--- config.mk ---
export PLATFORM = asap7
export DESIGN_NAME = hilo_muldiv_unit
export DESIGN_NICKNAME = d
export VERILOG_FILES = /design/src/rtl/hilo_muldiv_unit.sv
export SDC_FILE = /design/constraint.sdc
export NUM_CORES = 1
export LEC_CHECK = 0
export ABC_AREA = 1
export BUFFER_PORTS_ARGS = -buffer_cell BUFx2_ASAP7_75t_R
export CAP_MARGIN = 20
export CORE_MARGIN = 1
export CORE_UTILIZATION = 40
export CORNER = TC
export CTS_CLUSTER_SIZE = 25
export DETAILED_ROUTE_END_ITERATION = 12
export PLACE_DENSITY_LB_ADDON = 0.25
export SLEW_MARGIN = 0
export SYNTH_ARGS = -nofsm -noshare
export SYNTH_HDL_FRONTEND = slang
export SYNTH_SLANG_ARGS = --single-unit
--- constraint.sdc ---
# times in ps, capacitances in fF
create_clock -name clk -period 790 [get_ports clk]
set_input_delay 39.5 -clock clk [delete_from_list [all_inputs] [get_ports clk]]
set_output_delay 39.5 -clock clk [all_outputs]
set_load 1 [all_outputs]
--- src/rtl/hilo_muldiv_unit.sv ---
// hilo_muldiv_unit
// Iterative multiply/divide unit with the architectural HI/LO registers. It sits
// in the EX stage next to the ALU. One operation takes WIDTH cycles.
//
// Ports:
//   clk    - rising-edge clock
//   rst    - synchronous, active-high reset. Aborts any operation in flight.
//   start  - launch an operation. Sampled only while idle.
//   op     - 00 MULT, 01 MULTU, 10 DIV, 11 DIVU. Captured together with start.
//   src_a  - rs operand: multiplicand or dividend. Also the MTHI/MTLO source.
//   src_b  - rt operand: multiplier or divisor.
//   mthi   - write src_a into HI (idle only; start has priority)
//   mtlo   - write src_a into LO (idle only; start has priority)
//   busy   - operation in progress (registered)
//   done   - one-cycle pulse when HI/LO take a new result (registered)
//   hi, lo - HI/LO register outputs
module hilo_muldiv_unit #(
  parameter int WIDTH = 32
) (
  input  logic             clk,
  input  logic             rst,
  input  logic             start,
  input  logic [1:0]       op,
  input  logic [WIDTH-1:0] src_a,
  input  logic [WIDTH-1:0] src_b,
  input  logic             mthi,
  input  logic             mtlo,
  output logic             busy,
  output logic             done,
  output logic [WIDTH-1:0] hi,
  output logic [WIDTH-1:0] lo
);

  localparam int CW = $clog2(WIDTH);
  localparam logic [CW-1:0]      LAST   = CW'(WIDTH - 1);
  localparam logic [CW-1:0]      CNT_1  = {{(CW-1){1'b0}}, 1'b1};
  localparam logic [WIDTH-1:0]   ZERO_W = {WIDTH{1'b0}};
  localparam logic [WIDTH-1:0]   ONE_W  = {{(WIDTH-1){1'b0}}, 1'b1};
  localparam logic [2*WIDTH-1:0] ONE_2W = {{(2*WIDTH-1){1'b0}}, 1'b1};

  typedef enum logic [0:0] {
    IDLE = 1'b0,
    CALC = 1'b1
  } state_t;

  // Two's-complement negate when neg is set. Negating the most negative value
  // yields the same bit pattern, which read as unsigned is its magnitude.
  function automatic logic [WIDTH-1:0] cond_neg(input logic [WIDTH-1:0] v, input logic neg);
    return neg ? (~v + ONE_W) : v;
  endfunction

  function automatic logic [2*WIDTH-1:0] cond_neg2(input logic [2*WIDTH-1:0] v, input logic neg);
    return neg ? (~v + ONE_2W) : v;
  endfunction

  state_t           state_r;
  logic             is_div_r;
  logic             neg_lo_r;     // negate quotient or product: operand signs differ
  logic             neg_rem_r;    // negate remainder: dividend was negative
  logic             div_zero_r;
  logic [WIDTH-1:0] opnd_r;       // multiplicand magnitude or divisor magnitude
  logic [WIDTH-1:0] work_hi_r;    // product high half or partial remainder
  logic [WIDTH-1:0] work_lo_r;    // multiplier / product low half, or dividend / quotient
  logic [CW-1:0]    cnt_r;
  logic             busy_r;
  logic             done_r;
  logic [WIDTH-1:0] hi_r;
  logic [WIDTH-1:0] lo_r;

  logic             sign_a_s;
  logic             sign_b_s;
  logic [WIDTH:0]   mul_sum_s;
  logic [WIDTH:0]   div_shift_s;
  logic [WIDTH+1:0] div_diff_s;
  logic             div_borrow_s;
  logic [WIDTH-1:0] next_hi_s;
  logic [WIDTH-1:0] next_lo_s;
  logic [2*WIDTH-1:0] prod_s;
  logic [WIDTH-1:0] res_hi_s;
  logic [WIDTH-1:0] res_lo_s;

  // Operand sign flags: only the signed ops (op[0]==0) look at the top bit.
  always_comb begin
    sign_a_s = ~op[0] & src_a[WIDTH-1];
    sign_b_s = ~op[0] & src_b[WIDTH-1];
  end

  // One shift-add (multiply) or restoring shift-subtract (divide) step.
  always_comb begin
    mul_sum_s    = {1'b0, work_hi_r} + (work_lo_r[0] ? {1'b0, opnd_r} : {(WIDTH+1){1'b0}});
    div_shift_s  = {work_hi_r, work_lo_r[WIDTH-1]};
    div_diff_s   = {1'b0, div_shift_s} - {2'b00, opnd_r};
    div_borrow_s = div_diff_s[WIDTH+1];
    next_hi_s    = ZERO_W;
    next_lo_s    = ZERO_W;
    if (is_div_r) begin
      next_hi_s = div_borrow_s ? div_shift_s[WIDTH-1:0] : div_diff_s[WIDTH-1:0];
      next_lo_s = {work_lo_r[WIDTH-2:0], ~div_borrow_s};
    end else begin
      next_hi_s = mul_sum_s[WIDTH:1];
      next_lo_s = {mul_sum_s[0], work_lo_r[WIDTH-1:1]};
    end
  end

  // Sign correction of the final step's value into the architectural result.
  // A zero divisor makes every trial subtract succeed, so the remainder
  // already equals the dividend magnitude; only the quotient is forced.
  always_comb begin
    prod_s   = cond_neg2({next_hi_s, next_lo_s}, neg_lo_r);
    res_hi_s = ZERO_W;
    res_lo_s = ZERO_W;
    if (is_div_r) begin
      res_hi_s = cond_neg(next_hi_s, neg_rem_r);
      if (div_zero_r) begin
        res_lo_s = {WIDTH{1'b1}};
      end else begin
        res_lo_s = cond_neg(next_lo_s, neg_lo_r);
      end
    end else begin
      res_hi_s = prod_s[2*WIDTH-1:WIDTH];
      res_lo_s = prod_s[WIDTH-1:0];
    end
  end

  // Control FSM, iteration datapath and HI/LO registers.
  always_ff @(posedge clk) begin
    if (rst) begin
      state_r    <= IDLE;
      is_div_r   <= 1'b0;
      neg_lo_r   <= 1'b0;
      neg_rem_r  <= 1'b0;
      div_zero_r <= 1'b0;
      opnd_r     <= ZERO_W;
      work_hi_r  <= ZERO_W;
      work_lo_r  <= ZERO_W;
      cnt_r      <= {CW{1'b0}};
      busy_r     <= 1'b0;
      done_r     <= 1'b0;
      hi_r       <= ZERO_W;
      lo_r       <= ZERO_W;
    end else begin
      done_r <= 1'b0;
      case (state_r)
        IDLE: begin
          if (start) begin
            is_div_r   <= op[1];
            neg_lo_r   <= sign_a_s ^ sign_b_s;
            neg_rem_r  <= sign_a_s;
            div_zero_r <= op[1] & (src_b == ZERO_W);
            opnd_r     <= cond_neg(src_b, sign_b_s);
            work_hi_r  <= ZERO_W;
            work_lo_r  <= cond_neg(src_a, sign_a_s);
            cnt_r      <= {CW{1'b0}};
            busy_r     <= 1'b1;
            state_r    <= CALC;
          end else begin
            if (mthi) begin
              hi_r <= src_a;
            end
            if (mtlo) begin
              lo_r <= src_a;
            end
          end
        end
        CALC: begin
          work_hi_r <= next_hi_s;
          work_lo_r <= next_lo_s;
          cnt_r     <= cnt_r + CNT_1;
          if (cnt_r == LAST) begin
            hi_r    <= res_hi_s;
            lo_r    <= res_lo_s;
            cnt_r   <= {CW{1'b0}};
            busy_r  <= 1'b0;
            done_r  <= 1'b1;
            state_r <= IDLE;
          end
        end
        default: begin
          state_r <= IDLE;
          busy_r  <= 1'b0;
        end
      endcase
    end
  end

  assign busy = busy_r;
  assign done = done_r;
  assign hi   = hi_r;
  assign lo   = lo_r;

endmodule

# [Word level (Yosys, flattened, before mapping)]
# Cells that the tools add are included.
[op_classes] n_mul=0 n_reduce_logical=6 n_lt_le_gt_ge=0 n_eq_ne=6 div=0 mux=34 n_addsub=8 shift=0 bitwise_logic=12
[op_table] op="$mux W32" n=19
[op_table] op="$pmux W32 S2" n=4
[op_table] op="$add A32 B1 Y32 const B" n=4
[op_table] op="$not A32 Y32" n=4
[op_table] op="$add A64 B1 Y64 const B" n=1
[op_table] op="$mux W64" n=1
[op_table] op="$not A64 Y64" n=1
[op_table] op="$sub A33 B32 Y34" n=1
[op_table] op="$add A32 B32 Y33" n=1
[op_table] op="$logic_not A32 Y1" n=1
[op_table] op="$mux W5" n=2
[op_table] op="$pmux W5 S2" n=1
[op_table] op="$ne A2 B2 Y1 const B" n=4
[op_table] op="$reduce_and A3 Y1" n=2
[op_table] op="$add A5 B1 Y5 const B" n=1
[op_table] op="$eq A5 B5 Y1 const B" n=1
[op_table] op="$mux W1" n=5
[op_table] op="$pmux W1 S2" n=2
[op_table] op="$reduce_and A2 Y1" n=2
[op_table] op="$and A1 B1 Y1" n=3
[op_table] op="$not A1 Y1" n=3
[op_table] op="$ne A2 B1 Y1 const B" n=1
[op_table] op="$reduce_or A2 Y1" n=1
[op_table] op="$xor A1 B1 Y1" n=1
[word_totals] latchBits=0 wordCells=79 mem_bits_ro=0 regBits=172 memories=0 ramBits=0 out_inout_bits=66

# [Depth between registers and ports, before layout]
[logic_depth] depth_word=10 mapped_depth=24

# [Worst setup path after synthesis]
# No wires, ideal clock.
[synth_path] path_kind="register to register" startpoint="register work_lo_r[0]" endpoint="register hi_r[21] (netlist: hi[21])" path_stages_with_launch=22 path_buffers=3 t_arrival_ps=550.0 slack_ps=219.4 period_less_slack_ps=570.6 required_time_ps=769.4 cell_sequence="DFFHQNx1 -> BUFx6f -> BUFx3 -> OR3x1 -> BUFx2 -> FAx1 -> AOI211x1 -> NOR2x1 -> AOI21x1 -> NOR2x1 -> NOR2x1 -> XOR2x2 -> NAND2x1 -> OAI21x1 -> NOR2x1 -> NAND2x1 -> NOR2x1 -> AND2x2 -> OA21x2 -> NOR2x1 -> AOI21x1 -> AOI21x1"
[synth_between] elab_chain_cells=9 elab_cells_between_ends=13 cone_classes="add/sub: 3; mux: 8; bitwise: 2"
[synth_lines] element="start, declared" line="63" source="logic [WIDTH-1:0] work_lo_r;"
[synth_lines] element="start signal, assigned" line="152" source="work_lo_r <= cond_neg(src_a, sign_a_s);"
[synth_lines] element="start signal, assigned" line="167" source="work_lo_r <= next_lo_s;"
[synth_lines] element="$mux W32" line="90" source="mul_sum_s = {1'b0, work_hi_r} + (work_lo_r[0] ? {1'b0, opnd_r} : {(WIDTH+1){1'b0}});"
[synth_lines] element="$add A32 B32 Y33" line="90"
[synth_lines] element="$mux W32" line="96" source="if (is_div_r) begin"
[synth_lines] element="$not A64 Y64 or $not A32 Y32 (tied branches)" line="53, 49"
[synth_lines] element="$add A64 B1 Y64 or $add A32 B1 Y32 (tied branches)" line="53, 49"
[synth_lines] element="$mux W64 or $mux W32 (tied branches)" line="53, 49"
[synth_lines] element="$mux W32 (*)" line="112" source="if (is_div_r) begin"
[synth_lines] element="$mux W32 (*)" line="169" source="if (cnt_r == LAST) begin"
[synth_lines] element="$pmux W32 S2 (*)" line="143" source="case (state_r)"
[synth_lines] element="end signal, assigned" line="158" source="hi_r <= src_a;"
[synth_lines] element="end signal, assigned" line="170" source="hi_r <= res_hi_s;"
[synth_lines] element="end, declared" line="67" source="logic [WIDTH-1:0] hi_r;"
# Mark *: on every way between the ends. The rest lies on a longest branch, timed or not. The select of a mux whose other input is x is not followed.
# A chain may end at the register's enable or synchronous reset.

# [Final worst setup path]
[layout_path] startpoint="register work_lo_r[0]" endpoint="register hi_r[27] (netlist: hi[27])"
# The elaborated chain is that of the path after synthesis.

==> metrics <==
Max clock buf depth=2; RSZ-0062 raised after global routing=false; Startpoint Class=flip-flop; Final Hold Fails=0; number of synthesized register bits=172; final setup vio count=0; post-synthesis adder-cell area fraction=0.00358; Starting Density=0.405; Final Max Slew Viols=0; synthesized cell area=297 µm²; std cell rows=100; Tot GR Track Use=0.123; xor and xnor area share after synthesis=0.0542; # DRC=0; CTS root buffer=BUFx8; Cell Pwr Density=3310 nW/µm²; die area=856 µm²; Worst Tran Pin Value=273 ps; post-synthesis simple-gate area fraction=0.338; CTS sink cnt=172; hpwl dp=7080 µm; commonest non-fill, non-tap cell in the layout=INVx1; clock transition at the registers of the reported paths=15 ps; Final Skew=22.4 ps; CTS buffer count=17; most frequent cells in the layout=404 x INVx1, 364 x NOR2x1, 297 x NAND2x1; max-cap violations=0; most used cell, CP=NOR2x1; CP top delay family=simple AND/OR/NAND/NOR gates; max incr delay on CP=73 ps; drt pass-1 iters=5; DRT iter0 DRCs=437; synthesized netlist cell count=2823; Yosys warning count=1; dominant synthesized flop cell=DFFHQNx1; Post-Route Setup TNS=0 ps; Worst Path Max Fanout=39; crit end category=flip-flop; cts repair resizes=0; Vias per Instance=7.81; Avg Cell Area, Syn=0.105 µm²; WS Path Type=flip-flop to flip-flop; Max Fclk=1460 MHz; I/O pins=137; die outline height=29.3 µm; main combinational cell family by area after synthesis=simple AND/OR/NAND/NOR gates; I/O Buffers=136; share of flip-flops with an asynchronous set or reset=0; final core occ=0.435; slew margin rel.=0.148; DR WL/cell=2.81 µm; syn nets=2896; final net count=2987; slowest CP cell=DFFHQNx2; CP arrival=747 ps; final antenna-violating net count=0; post-synthesis cell type count=47; largest net degree at the start of global routing=118; data required time of the worst path=853 ps; die extent in x=29.3 µm; HP Start=src_a[3]; final wirelength=8920 µm; Seq/Total Area, Yosys=0.169; area of the core=735 µm²; Final min period=684 ps; Setup Fix Bufs, Post-CTS=0; Clock Latency Late Sink=96 ps; cell count of the worst reg-to-reg path=20; number of global-route vias before repair=21900; compound-gate portion of the synthesized area=0.337; Fillers=3948; # diodes=0; Hold Path Class=input port to flip-flop; htree depth=4; via count=24800; Lkg Pwr=0.293 µW; CP Cell Sequence=BUFx3 > OR3x1 > NAND2x1 > NOR2x1 > INVx1 > NOR2x1 > AND2x2 > NAND3x1 > NAND3x1 > AOI21x1 > NOR2x1 > NAND2x1 > INVx1 > NAND2x1 > NOR2x1 > AOI21x1 > NOR2x2 > NOR2x1 > AOI21x1 > AOI21x1; global route total overflow=0; first-pass GRT wire length=13000 µm; period utilization=0.865; reg2reg setup slack=106 ps; Critical R2R Capture=hi[27]; VDD IR-drop max=1560 µV; gpl congestion=0.629; ratio of cells with drive above 1 in the final layout=0.257; Hold Crit Depth=4; Hold EP=hi[3]; CP bufs+invs=3; CTS tree=done; Area growth, synth to finish=7.41%; status=finished clean; worst reg2reg path startpoint=work_lo_r[0]
==> flip-flops by register name (all words and copies together), names as in the netlist, 5 cells and up <==
register   cells
hi            32
lo            32
opnd_r        32
work_lo_r     32
work_hi_r     32
cnt_r          5
==> per-layer routing <==
layer	up-vias	wire [µm]	global-route usage
M1	9355	-	-
M2	13800	3520	0.296
M3	1559	4270	0.243
M4	163	928	0.0358
M5	4	197	0.0222
M6	2	0	0
M7	-	0	0
==> timing repair <==
item / CTS / global route
endpoints found under the setup margin: 0 / 0
hold endpoints to repair: 28 / 14
hold buffers: 27 / 14
==> logic make-up (layout without fill, tap and decap cells) <==
family	count (synthesis)	in the layout
compound gates	913	913
xor+xnor	100	100
fa+ha+maj	7	7
buf+inv	551	655
flops	172	172
simple gates	1080	1080
==> power breakdown <==
| group | internal [µW] | switching, µW |
|---|---|---|
| clock network | 182 | 140 |
| logic | 167 | 271 |
| registers | 279 | 16.5 |
| total | 627 | 428 |
==> tightest hold or removal path, cell delays in order <==
cell and delay [ps]:
BUFx2 22, AO21x1 24, AOI21x1 9, AOI21x1 10
==> cell type report <==
type	instances	area [µm²]	area share
flip-flops and latches	172	50.2	0.157
clock inverters	13	3.13	0.00982
clock buffers	19	6.18	0.0194
multi-input cells	2100	218	0.683
inverters	423	18.9	0.0591
repair buffers	200	15.6	0.0489
well taps	251	7.32	0.0229
==> worst max-delay path by stage <==
| stage | startpoint | to | slack [ps] | cells past startpoint |
|---|---|---|---|---|
| after floorplan | work_lo_r[0] | hi[21] | 219 | 21 |
| after global placement | work_lo_r[0] | hi[29] | 148 | 20 |
| after detailed placement | work_lo_r[0] | hi[18] | 146 | 21 |
| after CTS | work_lo_r[0] | hi[27] | 144 | 20 |
| after global routing | work_lo_r[0] | hi[27] | 100 | 20 |
| final | work_lo_r[0] | hi[27] | 106 | 20 |
==> synth_stat cells, drive strengths merged, types with 3 or more instances <==
master	count	area, µm²
NOR2	382	34.5
OA211	19	2.22
OAI21	197	23.0
OR3	59	5.18
OR4	12	1.22
XNOR2	42	6.81
AO32	3	0.350
NOR3	19	3.05
AOI221	18	3.67
AO221	4	0.583
AND4	9	0.919
OA21	162	16.5
XOR2	58	9.32
INV	423	18.8
AOI22	3	0.437
DFFHQN	172	50.2
NAND2	317	28.9
AND2	155	13.8
AO21	215	18.8
AND3	84	7.36
AOI211	5	0.875
AOI21	269	31.4
MAJ	5	0.656
OR2	16	1.40
NAND3	21	3.50
BUF	128	10.4
AO22	14	1.84
OR5	4	0.467
==> through the flow <==
step | instances | cell area [µm²] | hold WS (ps) | setup slack, ps | total power (µW)
6_report | 3178 | 319 | 2.09 | 106 | 1060
4_1_cts | 3163 | 318 | 0.268 | 144 | 1050
5_1_grt | 3178 | 319 | 0.0622 | 100 | 1080
3_5_place_dp | 3104 | 307 | 56.3 | 146 | 733
3_3_place_gp | 3104 | 307 | 54.3 | 148 | 730
2_1_floorplan | 2823 | 297 | 47.8 | 219 | 667
Note: power is estimated with default switching activity, not from simulation.
